[src/rtl/sdhci_pkg.sv]
// Shared SDHCI definitions.
// Holds the DAT0 busy-monitor state encoding and the CRC status token values.
package sdhci_pkg;

  typedef enum logic [2:0] {
    StIdle,
    StWaitStart,
    StToken,
    StEndBit,
    StGuard,
    StBusy
  } dat_busy_state_e;

  // CRC status token bits as sampled MSB first between the start and end bits.
  localparam logic [2:0] CRC_TOKEN_OK  = 3'b010;
  localparam logic [2:0] CRC_TOKEN_NEG = 3'b101;

endpackage

[src/rtl/dat_busy_monitor_if.sv]
// Controller-side handshake of the DAT0 busy monitor.
//   start        controller -> monitor  pulse: begin a monitor sequence
//   busy_only    controller -> monitor  qualifier of start: 1 = R1b busy only
//   abort        controller -> monitor  pulse: drop back to idle, no done
//   active       monitor -> controller  sequence in progress
//   done         monitor -> controller  one-cycle end-of-sequence pulse
//   crc_err      monitor -> controller  with done: negative CRC token
//   token_err    monitor -> controller  with done: framing/token/start-bit error
//   timeout_err  monitor -> controller  with done: dat_timeout expired
//   busy_cycles  monitor -> controller  strobes spent in guard+busy
//                (only when SDHCI_BUSY_CYCLES_EN is defined)
// Modports: master = data/transfer controller, slave = dat_busy_monitor.
interface dat_busy_monitor_if;

  logic start;
  logic busy_only;
  logic abort;
  logic active;
  logic done;
  logic crc_err;
  logic token_err;
  logic timeout_err;
`ifdef SDHCI_BUSY_CYCLES_EN
  logic [31:0] busy_cycles;
`endif

  modport master (
    output start,
    output busy_only,
    output abort,
    input  active,
    input  done,
    input  crc_err,
    input  token_err,
`ifdef SDHCI_BUSY_CYCLES_EN
    input  busy_cycles,
`endif
    input  timeout_err
  );

  modport slave (
    input  start,
    input  busy_only,
    input  abort,
    output active,
    output done,
    output crc_err,
    output token_err,
`ifdef SDHCI_BUSY_CYCLES_EN
    output busy_cycles,
`endif
    output timeout_err
  );

endinterface

[src/rtl/dat_busy_monitor.sv]
// DAT0 busy monitor: after a block write receives the CRC status token
// (start bit, 3 token bits, end bit) and then waits out card busy; in R1b mode
// only waits out busy. Drives the running input of dat_timeout and consumes its
// timeout.
// Ports:
//   clk_i        system clock
//   rst_i        synchronous active-high reset
//   sd_strobe_i  one-cycle strobe: sample DAT0 this cycle
//   dat0_i       synchronised DAT0 level
//   running_o    to dat_timeout: waiting for the card
//   timeout_i    from dat_timeout
//   ctrl_if      controller handshake (dat_busy_monitor_if.slave)
// Optional feature: SDHCI_BUSY_CYCLES_EN adds ctrl_if.busy_cycles, a saturating
// count of strobes spent in guard+busy, cleared on an accepted start.
module dat_busy_monitor
  import sdhci_pkg::*;
#(
  parameter int unsigned BusyGuard    = 2,  // >= 1
  parameter int unsigned TokenWaitMax = 8   // >= 2
) (
  input  logic                   clk_i,
  input  logic                   rst_i,
  input  logic                   sd_strobe_i,
  input  logic                   dat0_i,
  output logic                   running_o,
  input  logic                   timeout_i,
  dat_busy_monitor_if.slave      ctrl_if
);

  // The counter is shared by start-bit wait, token bits and guard.
  localparam int unsigned CntMax0 = (BusyGuard > TokenWaitMax) ? BusyGuard : TokenWaitMax;
  localparam int unsigned CntMax  = (CntMax0 > 3) ? CntMax0 : 3;
  localparam int unsigned CntW    = $clog2(CntMax + 1);

  localparam logic [CntW-1:0] WaitLast  = CntW'(TokenWaitMax - 1);
  localparam logic [CntW-1:0] GuardLast = CntW'(BusyGuard - 1);
  localparam logic [CntW-1:0] TokLast   = CntW'(2);
  localparam logic [CntW-1:0] CntSat    = CntW'(CntMax);

  dat_busy_state_e state_q, state_d;
  logic [CntW-1:0] cnt_q, cnt_d;
  logic [2:0]      tok_q, tok_d;
  logic            done_q, done_d;
  logic            crc_err_q, crc_err_d;
  logic            token_err_q, token_err_d;
  logic            timeout_err_q, timeout_err_d;
  logic [CntW-1:0] cnt_inc;

  assign cnt_inc = (cnt_q == CntSat) ? cnt_q : cnt_q + 1'b1;

  always_comb begin
    state_d       = state_q;
    cnt_d         = cnt_q;
    tok_d         = tok_q;
    done_d        = 1'b0;
    crc_err_d     = 1'b0;
    token_err_d   = 1'b0;
    timeout_err_d = 1'b0;

    if (ctrl_if.abort) begin
      state_d = StIdle;
      cnt_d   = '0;
    end else if (state_q != StIdle && timeout_i) begin
      // Timeout outranks any DAT0 event sampled in the same cycle.
      state_d       = StIdle;
      cnt_d         = '0;
      done_d        = 1'b1;
      timeout_err_d = 1'b1;
    end else begin
      unique case (state_q)
        StIdle: begin
          if (ctrl_if.start) begin
            cnt_d   = '0;
            state_d = ctrl_if.busy_only ? StGuard : StWaitStart;
          end
        end
        StWaitStart: begin
          if (sd_strobe_i) begin
            if (!dat0_i) begin
              state_d = StToken;
              cnt_d   = '0;
            end else if (cnt_q >= WaitLast) begin
              state_d     = StIdle;
              cnt_d       = '0;
              done_d      = 1'b1;
              token_err_d = 1'b1;
            end else begin
              cnt_d = cnt_inc;
            end
          end
        end
        StToken: begin
          if (sd_strobe_i) begin
            tok_d = {tok_q[1:0], dat0_i};
            if (cnt_q >= TokLast) begin
              state_d = StEndBit;
              cnt_d   = '0;
            end else begin
              cnt_d = cnt_inc;
            end
          end
        end
        StEndBit: begin
          if (sd_strobe_i) begin
            cnt_d = '0;
            // A missing end bit is a framing error regardless of token value.
            if (dat0_i && tok_q == CRC_TOKEN_OK) begin
              state_d = StGuard;
            end else begin
              state_d = StIdle;
              done_d  = 1'b1;
              if (dat0_i && tok_q == CRC_TOKEN_NEG) begin
                crc_err_d = 1'b1;
              end else begin
                token_err_d = 1'b1;
              end
            end
          end
        end
        StGuard: begin
          // DAT0 is deliberately not looked at: the card may not pull it low yet.
          if (sd_strobe_i) begin
            if (cnt_q >= GuardLast) begin
              state_d = StBusy;
              cnt_d   = '0;
            end else begin
              cnt_d = cnt_inc;
            end
          end
        end
        StBusy: begin
          if (sd_strobe_i && dat0_i) begin
            state_d = StIdle;
            done_d  = 1'b1;
          end
        end
        default: begin
          state_d = StIdle;
          cnt_d   = '0;
        end
      endcase
    end
  end

  always_ff @(posedge clk_i) begin
    if (rst_i) begin
      state_q       <= StIdle;
      cnt_q         <= '0;
      tok_q         <= '0;
      done_q        <= 1'b0;
      crc_err_q     <= 1'b0;
      token_err_q   <= 1'b0;
      timeout_err_q <= 1'b0;
    end else begin
      state_q       <= state_d;
      cnt_q         <= cnt_d;
      tok_q         <= tok_d;
      done_q        <= done_d;
      crc_err_q     <= crc_err_d;
      token_err_q   <= token_err_d;
      timeout_err_q <= timeout_err_d;
    end
  end

  assign running_o           = (state_q != StIdle);
  assign ctrl_if.active      = (state_q != StIdle);
  assign ctrl_if.done        = done_q;
  assign ctrl_if.crc_err     = crc_err_q;
  assign ctrl_if.token_err   = token_err_q;
  assign ctrl_if.timeout_err = timeout_err_q;

`ifdef SDHCI_BUSY_CYCLES_EN
  logic [31:0] busy_cycles_q, busy_cycles_d;

  always_comb begin
    busy_cycles_d = busy_cycles_q;
    if (state_q == StIdle && ctrl_if.start && !ctrl_if.abort) begin
      busy_cycles_d = '0;
    end else if ((state_q == StGuard || state_q == StBusy) && sd_strobe_i &&
                 busy_cycles_q != 32'hFFFF_FFFF) begin
      busy_cycles_d = busy_cycles_q + 32'd1;
    end
  end

  always_ff @(posedge clk_i) begin
    if (rst_i) begin
      busy_cycles_q <= '0;
    end else begin
      busy_cycles_q <= busy_cycles_d;
    end
  end

  assign ctrl_if.busy_cycles = busy_cycles_q;
`endif

endmodule

[src/flat_wrapper.sv]
// flat-port wrapper written by rule: the top's interface ports become plain ports
module dat_busy_monitor_flat import sdhci_pkg::*;
#(
  parameter int unsigned BusyGuard    = 2,         
  parameter int unsigned TokenWaitMax = 8          
)
  (clk_i, rst_i, sd_strobe_i, dat0_i, running_o, timeout_i, ctrl_if_start, ctrl_if_busy_only, ctrl_if_abort, ctrl_if_active, ctrl_if_done, ctrl_if_crc_err, ctrl_if_token_err, ctrl_if_timeout_err);
  dat_busy_monitor_if ctrl_if_i ();
  input  logic clk_i;
  input  logic rst_i;
  input  logic sd_strobe_i;
  input  logic dat0_i;
  output logic running_o;
  input  logic timeout_i;
  input wire logic [$bits(ctrl_if_i.start)-1:0] ctrl_if_start;
  input wire logic [$bits(ctrl_if_i.busy_only)-1:0] ctrl_if_busy_only;
  input wire logic [$bits(ctrl_if_i.abort)-1:0] ctrl_if_abort;
  output wire logic [$bits(ctrl_if_i.active)-1:0] ctrl_if_active;
  output wire logic [$bits(ctrl_if_i.done)-1:0] ctrl_if_done;
  output wire logic [$bits(ctrl_if_i.crc_err)-1:0] ctrl_if_crc_err;
  output wire logic [$bits(ctrl_if_i.token_err)-1:0] ctrl_if_token_err;
  output wire logic [$bits(ctrl_if_i.timeout_err)-1:0] ctrl_if_timeout_err;
  assign ctrl_if_i.start = ctrl_if_start;
  assign ctrl_if_i.busy_only = ctrl_if_busy_only;
  assign ctrl_if_i.abort = ctrl_if_abort;
  assign ctrl_if_active = ctrl_if_i.active;
  assign ctrl_if_done = ctrl_if_i.done;
  assign ctrl_if_crc_err = ctrl_if_i.crc_err;
  assign ctrl_if_token_err = ctrl_if_i.token_err;
  assign ctrl_if_timeout_err = ctrl_if_i.timeout_err;
  dat_busy_monitor #(.BusyGuard(BusyGuard), .TokenWaitMax(TokenWaitMax)) u_core (.clk_i(clk_i), .rst_i(rst_i), .sd_strobe_i(sd_strobe_i), .dat0_i(dat0_i), .running_o(running_o), .timeout_i(timeout_i), .ctrl_if(ctrl_if_i));
endmodule
[config.mk]
export PLATFORM = asap7
export DESIGN_NAME = dat_busy_monitor_flat
export DESIGN_NICKNAME = d
export VERILOG_FILES = /design/src/rtl/sdhci_pkg.sv /design/src/rtl/dat_busy_monitor_if.sv /design/src/rtl/dat_busy_monitor.sv /design/src/flat_wrapper.sv
export SDC_FILE = /design/constraint.sdc
export NUM_CORES = 1
export LEC_CHECK = 0
export ABC_AREA = 0
export BUFFER_PORTS_ARGS = -buffer_cell BUFx4_ASAP7_75t_R
export CAP_MARGIN = 20
export CORE_UTILIZATION = 40
export CORNER = TC
export CTS_CLUSTER_DIAMETER = 5
export CTS_CLUSTER_SIZE = 8
export DETAILED_ROUTE_END_ITERATION = 6
export HOLD_SLACK_MARGIN = 6.0
export PLACE_DENSITY = 0.72
export REMOVE_ABC_BUFFERS = 1
export SETUP_SLACK_MARGIN = 40.0
export SLEW_MARGIN = 20
export SYNTH_ARGS = -nofsm -noshare
export SYNTH_HDL_FRONTEND = slang
export SYNTH_SLANG_ARGS = --single-unit
export TNS_END_PERCENT = 30
[constraint.sdc]
# times in ps, capacitances in fF
create_clock -name clk_i -period 740 [get_ports clk_i]
set_clock_uncertainty 10 [all_clocks]
set_input_delay 37 -clock clk_i [delete_from_list [all_inputs] [get_ports clk_i]]
set_output_delay 37 -clock clk_i [all_outputs]
set_load 5 [all_outputs]
# After elaboration in Yosys (flattened, before gate mapping)
# Index checks and enable logic that the tools add are counted.
dict set report op_classes {
  add_sub_neg 1
  order_cmp 3
  eq_ne 17
  mux 38
  bitwise 5
  n_reduce_logical 12
}
# operator count
set ops {}
lappend ops {{$mux 4} 10}
lappend ops {{$mux 3} 12}
lappend ops {{$pmux 4 s6} 1}
lappend ops {{$pmux 3 s6} 1}
lappend ops {{$mux 1} 12}
lappend ops {{$ne 2x2->1 const B} 5}
lappend ops {{$eq 3x2->1 const B} 3}
lappend ops {{$eq 3x3->1 const B} 3}
lappend ops {{$reduce_and 9->1} 1}
lappend ops {{$ne 2x1->1 const B} 3}
lappend ops {{$reduce_and 6->1} 1}
lappend ops {{$reduce_or 6->1} 1}
lappend ops {{$not 1->1} 5}
lappend ops {{$add 4x1->4 const B} 1}
lappend ops {{$eq 4x4->1 const B} 1}
lappend ops {{$ge 4x1->1 const B} 1}
lappend ops {{$ge 4x2->1 const B} 1}
lappend ops {{$ge 4x3->1 const B} 1}
lappend ops {{$logic_and 1x1->1} 4}
lappend ops {{$reduce_and 4->1} 1}
lappend ops {{$eq 3x1->1 const B} 1}
lappend ops {{$logic_not 3->1} 1}
lappend ops {{$ne 3x2->1 const B} 1}
lappend ops {{$pmux 1 s3} 1}
lappend ops {{other kinds (4)} 4}
dict set report word_totals {
  regBits 14
  in_bits 8
  output_inout_bits 6
  elab_cells 83
}

# Logic depth before layout (Yosys ltp)
# Gate-level depths: netlist of the first run.
dict set report depth {
  ltp_word 6
  mapped_depth 7
  depth_no_buf 5
}

# Worst setup path after synthesis of the first run
# OpenSTA, ideal clock, no wires.
dict set report synth_path {
  path_kind {reg2reg}
  from {reg u_core.cnt_q[0]}
  to {reg u_core.state_q[0]}
  setup_time_ps 21.3
  t_arrival_ps 250.7
  required_time_ps 708.7
  slack_ps 458.0
  stages_incl_launch_ff 6
  n_path_buf 0
  period_less_slack_ps 282.0
  cell_sequence {DFFHQNx1 OR3x1 AND5x1 OR4x1 OR5x1 AOI21x1}
}
dict set report synth_between {
  elab_chain_cells 3
  elab_cells_between_ends 7
  cone_classes {3 x order compare; 3 x eq/ne; 1 x reduce/logical}
}
# element line_no
set synth_lines {}
lappend synth_lines {{from (decl)} dat_busy_monitor.sv:41} ;# logic [CntW-1:0] cnt_q, cnt_d;
lappend synth_lines {{from (signal assigned)} dat_busy_monitor.sv:156} ;# cnt_q <= cnt_d;
lappend synth_lines {{$ge 4x3->1 (tied with other cells)} dat_busy_monitor.sv:82} ;# end else if (cnt_q >= WaitLast) begin
lappend synth_lines {{$ne 3x2->1 (no line) / $ne 2x1->1 (equally long branches)} --}
lappend synth_lines {{$reduce_and 9->1 (no line) (*)} --}
lappend synth_lines {{to (signal assigned)} dat_busy_monitor.sv:147} ;# state_q <= StIdle;
lappend synth_lines {{to (signal assigned)} dat_busy_monitor.sv:155} ;# state_q <= state_d;
lappend synth_lines {{to (decl)} dat_busy_monitor.sv:40} ;# dat_busy_state_e state_q, state_d;
# Mark *: on every way between the ends. The rest lies on a longest branch, timed or not.
# A chain may end at the register's enable or synchronous reset.

# Worst setup path after layout of the first run
dict set report layout_path {
  from {reg u_core.state_q[1]}
  to {reg u_core.state_q[0]}
}
dict set report layout_between {
  elab_chain_cells 3
  elab_cells_between_ends 20
  cone_classes {14 x eq/ne; 1 x mux; 5 x reduce/logical}
}
# element line_no
set layout_lines {}
lappend layout_lines {{$eq 3x1->1 (tied with other cells)} dat_busy_monitor.sv:70} ;# unique case (state_q)
lappend layout_lines {{$ne 3x2->1 (no line) (tied with other cells)} --}
lappend layout_lines {{$reduce_and 9->1 (no line) / $reduce_or 3->1 (equally long branches)} --}
# Several ways; a longest one is shown, not always the timed one.

==> flow_summary.json, run 1 <==
{
  "place_congestion": 0.500,
  "power_leakage_nw": 13.1,
  "period_minus_slack_ps": 326,
  "timing.hold.ws_ps": 10.6,
  "syn_area_per_cell_um2": 0.118,
  "wl_per_cell_um": 1.47,
  "drc": 0,
  "tritoncts": "built",
  "clk_pin_slew_worst_paths_ps": 25,
  "hold_buffers": 0,
  "critPathTopFamily": "simple AND/OR/NAND/NOR gates",
  "fin_nets": 127,
  "track_usage": 0.0528,
  "ys_ff_latch": 13,
  "yosysUniqueCellTypes": 26,
  "synth_cells": 107,
  "worst-endpoint-required_ps": 762,
  "drv_cap": 0,
  "cts_sinks": 13,
  "setup_slack_ps": 414,
  "critPathLaunch": "u_core.state_q[1]",
  "switching_share": 0.310,
  "core-area_um2": 30.0,
  "slowest_delay_ps": 104,
  "ant_nets": 0,
  "hold_class": "in2reg",
  "dr.pass1.iters": 2,
  "detailedPlace.worstSlack_ps": 415,
  "drt-initial-drc-count": 5,
  "crit_cells": 5,
  "reg2reg_from": "u_core.state_q[1]",
  "endpoint": "u_core.state_q[0]",
  "ioPinCount": 14,
  "crit_fanout": 14,
  "crit_buf_inv": 1,
  "final_cell_mix": "13 x INVx1, 13 x BUFx4, 13 x DFFHQNx1, 9 x NAND2x1, 7 x AND4x1",
  "die_area_um2": 58.2,
  "drive_gt1_frac": 0.322,
  "rr_worst_depth": 5,
  "crit_type": "reg2reg",
  "clk_path_buf_depth": 2,
  "p_int_mw": 0.0324,
  "r2r-end": "u_core.state_q[0]",
  "seq_area_frac_synth": 0.299,
  "cts_buffers": 3,
  "relSlewSlack": 0.633,
  "crit_chain": "INVx1, AND4x2, OR4x1, OR5x1, AOI21x1",
  "viasPerCell": 6.36,
  "setup_viol": 0,
  "switching_power_mw": 0.0146,
  "dr_total_vias": 1005,
  "postCtsSetupRepairBufs": 0,
  "peakVddDrop_mv": 1.44,
  "power_density_mw_per_mm2": 3170,
  "status": "complete, no violations",
  "ys_warn_count": 1,
  "wl_m2_um": 92,
  "dp_hpwl_um": 182,
  "initial_utilization": 0.422,
  "wl_m4_um": 17,
  "n_antenna_cell": 0,
  "p_total_mw": 0.0470,
  "fmax_mhz": 3070,
  "finalCritPeriodShare": 0.441,
  "arrival_ps": 348,
  "rsz0062_at_grt": "no",
  "rows": 20,
  "insertion_delay_ps": 42,
  "drv_slew": 0,
  "holdPathStages": 2,
  "rrSetupSlack_ps": 414,
  "slowest_stage": "DFFHQNx1",
  "grt_max_degree": 15,
  "grt_pass1_wl_um": 400,
  "timing.setup.tns_ps": 0,
  "area_growth_pct": 17.1,
  "cts.htree.levels": 1,
  "globalRouteOverflowTotal": 0,
  "drt_wl_total_um": 233,
  "cts_root_buf": "BUFx2",
  "cts-resized-gates": 0,
  "die_w_um": 7.63,
  "portBuffers": 13,
  "p_seq_frac": 0.479,
  "start_kind": "register",
  "tightest_slew_ps": 117,
  "syn_area_um2": 12.7,
  "endpoint_kind": "register",
  "clkPwrFrac": 0.261,
  "power_frac_comb": 0.260,
  "grt_pass1_vias": 903,
  "dr_wl_m3_um": 114,
  "die_y_um": 7.63,
  "hold_viol_final": 0
}
## metrics by stage
stage	utilization	std cells	cell area, um2
detailed placement	0.484	154	14.6
global placement	0.484	154	14.6
CTS	0.494	158	14.8
floorplan	-	101	12.1
finish	0.494	158	14.8
global route	0.494	158	14.8
## cell type report
cell class / count / area, um2
fill: 160 / 15.2
multi-input combinational: 73 / 7.58
sequential: 13 / 3.79
timing repair buffer: 13 / 1.33
tap: 40 / 1.17
inverter: 15 / 0.685
clock buffer: 4 / 0.292
## registers in the layout, summed over array words and instances (netlist names)
signal                      cells
u_core.cnt_q                    3
u_core.ctrl_if.crc_err          1
u_core.ctrl_if.done             1
u_core.ctrl_if.timeout_err      1
u_core.ctrl_if.token_err        1
u_core.state_q                  3
u_core.tok_q                    3
## power by group through the flow
stage	combinational, mW	clock, mW	sequential, mW
finish	0.0122	0.0123	0.0225
global route	0.0128	0.0130	0.0226
CTS	0.0122	0.0124	0.0225
detailed placement	0.0122	0	0.0234
global placement	0.0122	0	0.0234
floorplan	0.00894	0	0.0233
## how the worst min path moves through the flow
stage,from,endpoint,slack [ps]
floorplan,timeout_i,u_core.ctrl_if.timeout_err,29
global placement,u_core.cnt_q[2],u_core.cnt_q[2],55
detailed placement,u_core.cnt_q[2],u_core.cnt_q[2],54
CTS,timeout_i,u_core.ctrl_if.timeout_err,10
global route,timeout_i,u_core.ctrl_if.timeout_err,9
finish,timeout_i,u_core.ctrl_if.timeout_err,11
## layer usage
| layer | GRT usage | part of all wire |
|---|---|---|
| M3 | 0.104 | 0.49 |
| M5 | 0.0209 | 0.034 |
| M2 | 0.116 | 0.39 |
| M6 | 0 | 0 |
| M4 | 0.0177 | 0.073 |
| M7 | 0 | 0 |
## synth_stat cells
cell	instances	area, um2
AOI21x1	3	0.350
OA211x2	5	0.583
OR3x1	5	0.437
AND4x1	7	0.714
BUFx6f	2	0.292
NOR2x1	5	0.437
BUFx3	2	0.175
AND3x1	6	0.525
BUFx2	2	0.146
NAND2x2	1	0.146
DFFHQNx1	13	3.79
OR2x2	2	0.175
INVx2	2	0.117
AND5x1	3	0.350
OA21x2	6	0.612
INVx1	13	0.569
OR5x1	2	0.233
NOR3x1	1	0.160
NAND2x1	9	0.787
AO21x1	4	0.350
OR4x1	4	0.408
AND4x2	1	0.117
AND2x2	2	0.175
OAI21x1	3	0.350
AOI211x1	2	0.350
XNOR2x2	2	0.321
## logic make-up after synthesis
family / after synthesis / synth area share
AO/OA/AOI/OAI: 23 / 0.205
XOR/XNOR: 2 / 0.0253
buffers and inverters: 21 / 0.102
flip-flops: 13 / 0.299
AND/OR/NAND/NOR: 48 / 0.368
Note: power is estimated with default switching activity, not from simulation.
==> inputs of run 2 (changes only) <==
- ABC_AREA: 0 -> 1
- PLACE_DENSITY: 0.72 -> 0.73
- clock period: 740 -> 277 ps (I/O delays scaled with it)
==> run 2 against run 1 <==
Effect of this change: critical path depth grew 2; core utilization up 2.5 points; clock power grew to 2.6 times the previous value; sequential cell count did not move; global-route usage is 0.39 points higher; wire length increased by 17%; die area grew 17%; worst setup slack got worse by 380 ps; fmax increased by 34%; critical path type unchanged; largest cell class unchanged.
==> flow_summary.json, run 2 <==
{
  "drv_slew": 0,
  "crit_fanout": 4,
  "globalRouteOverflowTotal": 0,
  "clk_path_buf_depth": 2,
  "ant_nets": 0,
  "relSlewSlack": 0.853,
  "drt_wl_total_um": 272,
  "final_cell_mix": "25 x INVx1, 15 x NAND2x1, 13 x BUFx4, 12 x DFFHQNx1",
  "rsz0062_at_grt": "yes",
  "timing.setup.tns_ps": 0,
  "grt_max_degree": 9,
  "tightest_slew_ps": 46.9,
  "min_from": "timeout_i",
  "hold_class": "in2reg",
  "top_regs": "u_core.cnt_q: 3 flops, u_core.state_q: 3 flops, u_core.tok_q: 3 flops",
  "grt_use_m3": 0.120,
  "core-area_um2": 36.9,
  "reg2reg_from": "u_core.state_q[0]",
  "p_seq_frac": 0.446,
  "arrival_ps": 266,
  "tritoncts": "built",
  "track_usage": 0.0566,
  "switching_share": 0.330,
  "rrSetupSlack_ps": 33,
  "grt_pass1_vias": 1137,
  "yosysUniqueCellTypes": 28,
  "synthTopCellsByCount": "25 x INVx1, 15 x NAND2x1, 13 x DFFHQNx1, 10 x AO21x1, 10 x AOI21x1",
  "area_growth_pct": 22.9,
  "holdPathStages": 4,
  "fmax_mhz": 4100,
  "cts_root_buf": "BUFx2",
  "dr_total_vias": 1120,
  "use_m2": 0.108,
  "slowest_delay_ps": 70,
  "portBuffers": 13,
  "wl_per_cell_um": 1.33,
  "status": "complete, no violations",
  "n_antenna_cell": 0,
  "syn_area_um2": 15.6,
  "seq_area_frac_synth": 0.243,
  "synth_cells": 134,
  "place_congestion": 0.458,
  "crit_chain": "BUFx3, NAND3x1, INVx1, AND3x1, AND2x2, NAND2x1, AOI21x1",
  "finalCritPeriodShare": 0.880,
  "hold_viol_final": 0,
  "rows": 22,
  "fin_nets": 170,
  "synthArstFlopShare": 0,
  "ioPinCount": 14,
  "grtUsagem4": 0.0178,
  "synth_top_area_share": 0.243,
  "rr_worst_depth": 7,
  "layout_commonest_cell": "INVx1",
  "place_area_um2": 18.1,
  "synth_flop_cell": "DFFHQNx1",
  "crit_type": "reg2reg",
  "initial_utilization": 0.423,
  "drc": 0,
  "dp_hpwl_um": 223,
  "drive_gt1_frac": 0.317,
  "power_frac_comb": 0.303,
  "endpoint_kind": "register",
  "slowest_stage": "DFFHQNx2",
  "ys_warn_count": 1,
  "r2r-end": "u_core.tok_q[0]",
  "worst-endpoint-required_ps": 300,
  "crit_buf_inv": 2,
  "synth_most_common_cell": "INVx1",
  "setup_viol": 0,
  "grt.busiest_layer": "M3",
  "die_area_um2": 67.9,
  "whs_endpoint": "u_core.ctrl_if.done",
  "viasPerCell": 5.46,
  "insertion_delay_ps": 42,
  "clkPwrFrac": 0.251,
  "drt-initial-drc-count": 7,
  "finalInstanceArea_um2": 19.2,
  "period_minus_slack_ps": 244,
  "cts_sinks": 13,
  "clk_pin_slew_worst_paths_ps": 24,
  "grt_pass1_wl_um": 484,
  "ys_ff_latch": 13,
  "power_density_mw_per_mm2": 6690,
  "die_w_um": 8.24,
  "start_kind": "register",
  "peakVddDrop_mv": 1.79,
  "drv_cap": 0,
  "syn_area_per_cell_um2": 0.116,
  "cts.htree.levels": 1,
  "die_y_um": 8.24,
  "yosys.area.top_type": "DFFHQNx1",
  "critPathTopFamily": "simple AND/OR/NAND/NOR gates",
  "cts_buffers": 3,
  "n_fill_cell": 192,
  "synth_area_leaders": "DFFHQNx1 24%, NAND3x1 9.3%, NAND2x1 8.4%, AOI21x1 7.5%, INVx1 7.0%",
  "p_int_mw": 0.0859,
  "switching_power_mw": 0.0424,
  "power_leakage_nw": 18.8,
  "dr.pass1.iters": 2
}
-- run 2: cell count changes in the layout (fill, tap and decap cells not counted), sizes merged, moves of 8 or more --
cell	before	now
INV	15	31
BUF	17	31
NAND3	0	9
NOR2	5	14
NAND2	10	18
-- run 2: kinds of logic (layout without fill, tap and decap cells) --
logic type,after synthesis,count (layout),synth area share
and+or+nand+nor,53,53,0.378
buffers and inverters,35,62,0.149
AOI/OAI and AO/OA,32,32,0.220
DFF,13,13,0.243
xor gates and xnor gates,1,1,0.0103
-- run 2: per-layer routing --
metal | vias up | share of wire | wire length [um]
M1 | 476 | - | -
M2 | 597 | 0.36 | 99
M3 | 33 | 0.53 | 145
M4 | 14 | 0.040 | 11
M5 | 0 | 0.059 | 16
M6 | 0 | 0 | 0
M7 | - | 0 | 0
-- run 2: layout make-up --
| cell class | instances | area (um2) | share of cell area |
|---|---|---|---|
| Multi-Input combinational cell | 86 | 9.48 | 0.495 |
| Tap cell | 44 | 1.28 | 0.0670 |
| Clock buffer | 4 | 0.292 | 0.0152 |
| Timing Repair Buffer | 27 | 2.61 | 0.136 |
| Inverter | 31 | 1.69 | 0.0883 |
| Sequential cell | 13 | 3.81 | 0.199 |
-- run 2: worst max path at each step --
stage / from / end / slack (ps) / cells past startpoint
5_1_grt: u_core.state_q[1] / u_core.cnt_q[2] / 24 / 8
2_1_floorplan: u_core.state_q[2] / u_core.cnt_q[0] / 10 / 7
3_3_place_gp: u_core.state_q[0] / u_core.cnt_q[0] / 27 / 7
4_1_cts: u_core.state_q[1] / u_core.cnt_q[2] / 31 / 8
6_report: u_core.state_q[0] / u_core.tok_q[0] / 33 / 7
3_5_place_dp: u_core.state_q[0] / u_core.cnt_q[2] / 24 / 7
-- run 2: power groups by stage --
| stage | logic, mW | clock network [mW] | registers (mW) |
|---|---|---|---|
| global placement | 0.0358 | 0 | 0.0596 |
| floorplan | 0.0261 | 0 | 0.0608 |
| CTS | 0.0383 | 0.0329 | 0.0572 |
| detailed placement | 0.0361 | 0 | 0.0596 |
| global route | 0.0405 | 0.0347 | 0.0572 |
| finish | 0.0388 | 0.0322 | 0.0572 |
-- run 2: stage by stage --
stage               setup WS [ps]  hold WS (ps)  power [mW]  instances  utilization
floorplan                    10.1         -1.44      0.0869        130            -
global placement             26.9          24.3      0.0954        192        0.490
detailed placement           24.4          25.6      0.0957        192        0.490
CTS                          31.1          7.41       0.128        203        0.515
global route                 23.6          7.54       0.132        205        0.519
finish                       33.2          8.85       0.128        205        0.519
-- run 2: worst min-delay path, stage by stage --
cell and delay, ps:
BUFx4 22, OAI21x1 11, OA21x2 20, AOI21x1 9
-- run 2: timing repair --
item / in CTS / in global routing
hold buffers: 4 / 0
endpoints found under the hold margin: 4 / 0
resized for setup: 3 / 0
endpoints found under the setup margin: 12 / 13
pin swaps: 14 / 2
setup buffers: 3 / 2
gates cloned: 0 / 0
==> inputs of run 3 (changes only) <==
- PLACE_DENSITY: 0.73 -> 0.65
- clock period: 277 -> 230 ps (I/O delays scaled with it)
==> run 3 against run 2 <==
Effect of this change: the run now ends with setup timing unresolved; worst setup slack got worse by 46 ps; count of clock-buffer cells in the layout unchanged; sequential share of layout area shrank 2.4 points; fmax grew 0.46%; design area rose by 13%; global-route usage grew 0.35 points; core utilization is 6.8 points higher; sequential power rose by 20%; die area stayed put; register-to-register slack got worse by 46 ps; total power is 30% higher; largest cell class unchanged.
==> flow_summary.json, run 3 (same netlist as run 2, synthesis figures left out) <==
{
  "status": "finished with violations",
  "violations": "setup timing",
  "place_congestion": 0.470,
  "insertion_delay_ps": 43,
  "dp_hpwl_um": 238,
  "drc": 0,
  "top_regs": "u_core.cnt_q: 3 flops, u_core.state_q: 3 flops, u_core.tok_q: 3 flops",
  "relSlewSlack": 0.857,
  "tightest_slew_ps": 45.9,
  "wl_per_cell_um": 1.34,
  "cts_buffers": 3,
  "rsz0062_at_grt": "yes",
  "place_area_um2": 19.4,
  "n_fill_cell": 180,
  "rows": 22,
  "place_inst": 205,
  "viasPerCell": 5.59,
  "die_y_um": 8.24,
  "p_int_mw": 0.111,
  "start_kind": "register",
  "dr.pass1.iters": 2,
  "final_cell_mix": "22 x INVx1, 18 x BUFx3, 14 x NAND2x1, 13 x DFFHQNx1, 12 x BUFx2",
  "cts_root_buf": "BUFx2",
  "worst-endpoint-required_ps": 262,
  "finalInstanceArea_um2": 21.7,
  "finalCritPeriodShare": 1.06,
  "drv_slew": 0,
  "fin_nets": 190,
  "switching_power_mw": 0.0560,
  "clkPwrFrac": 0.245,
  "arrival_ps": 274,
  "endpoint_kind": "register",
  "period_minus_slack_ps": 243,
  "area_growth_pct": 38.9,
  "p_total_mw": 0.167,
  "grt_pass1_wl_um": 515,
  "p_seq_frac": 0.410,
  "ioPinCount": 14,
  "initial_utilization": 0.423,
  "core-area_um2": 36.9,
  "track_usage": 0.0601,
  "die_w_um": 8.24,
  "drt_wl_total_um": 301,
  "dr_total_vias": 1257,
  "layout_commonest_cell": "INVx1",
  "fin_util": 0.587,
  "tritoncts": "built",
  "setup_viol": 10,
  "peakVddDrop_mv": 2.20,
  "rrSetupSlack_ps": -13,
  "power_density_mw_per_mm2": 7700,
  "die_area_um2": 67.9,
  "ant_nets": 0,
  "slowest_stage": "DFFHQNx1",
  "clk_path_buf_depth": 2,
  "n_antenna_cell": 0,
  "hold_class": "in2reg",
  "drt-initial-drc-count": 13,
  "crit_chain": "BUFx6f, NAND2x2, BUFx6f, NOR2x2, OAI21x1, INVx4, NOR2x2, INVx4, OAI21x1, AOI21x1",
  "fmax_mhz": 4120,
  "cts_sinks": 13,
  "power_frac_comb": 0.345,
  "fin_cells": 225,
  "seqCellArea_um2": 3.79,
  "cts.htree.levels": 1,
  "drv_cap": 0,
  "crit_fanout": 7,
  "drive_gt1_frac": 0.425,
  "grt_max_degree": 8,
  "grt_pass1_vias": 1170,
  "critPathTopFamily": "buffers and inverters",
  "globalRouteOverflowTotal": 0,
  "multi_input_area_um2": 9.80,
  "slowest_delay_ps": 56,
  "power_leakage_nw": 24.0,
  "setup_slack_ps": -12.7,
  "crit_buf_inv": 4,
  "portBuffers": 13,
  "hold_viol_final": 0,
  "switching_share": 0.336,
  "clk_pin_slew_worst_paths_ps": 26,
  "crit_type": "reg2reg"
}
-- run 3: cell count changes in the layout (fill, tap and decap cells not counted), moves of 2 or more --
cell / delta
BUFx2: +4
BUFx3: +10
BUFx6f: +8
INVx2: +2
INVx1: -3
BUFx4: -2
-- run 3: final timing paths --
path / start / endpoint / cells past startpoint
setup / recovery: u_core.state_q[1] / u_core.state_q[2] / 10
hold / removal: dat0_i / u_core.tok_q[0] / 4
setup reg to reg: u_core.state_q[1] / u_core.state_q[2] / 10
hold reg to reg: u_core.tok_q[0] / u_core.tok_q[0] / 2
-- run 3: layer usage --
metal	up-vias	wire length [um]	track usage	part of all wire
M1	515	-	-	-
M2	677	114	0.130	0.38
M3	51	149	0.120	0.50
M4	14	21	0.0166	0.070
M5	0	15	0.0264	0.050
M6	0	0	0	0
M7	-	0	0	0
-- run 3: per-stage QoR --
step,setup TNS [ps],hold WS [ps],setup WS [ps]
after floorplan,-353,-3.79,-36.9
after global placement,-41.8,21.7,-7.69
after detailed placement,-51.8,22.1,-9.85
after CTS,-78.9,9.29,-12.0
after global routing,-156,10.5,-18.5
final,-73.1,10.3,-12.7
-- run 3: power groups by stage --
stage                     Sequential (mW)  Combinational (mW)  Clock (mW)
final                              0.0684              0.0574      0.0409
after global routing               0.0684              0.0595      0.0444
after CTS                          0.0684              0.0567      0.0422
after detailed placement           0.0713              0.0485           0
after global placement             0.0713              0.0482           0
after floorplan                    0.0733              0.0314           0
-- run 3: final cells by class --
| type | count | area share |
|---|---|---|
| repair buffers | 47 | 0.219 |
| clock buffers | 4 | 0.0135 |
| well taps | 44 | 0.0593 |
| flip-flops and latches | 13 | 0.175 |
| multi-input cells | 86 | 0.453 |
| inverters | 31 | 0.0808 |
-- run 3: what timing repair did --
| action | 4_1_cts | 5_1_grt |
|---|---|---|
| cloned | 0 | 0 |
| hold endpoints to repair | 5 | 0 |
| pin swaps | 16 | 9 |
| gates resized for setup | 12 | 1 |
| hold buffers | 8 | 0 |
| setup endpoints to repair | 15 | 14 |
| setup buffers | 7 | 1 |
-- run 3: tightest hold or removal path, cell delays in order --
cell and delay, ps:
BUFx2 15, BUFx4 28, NAND2x1 15, AOI21x1 9
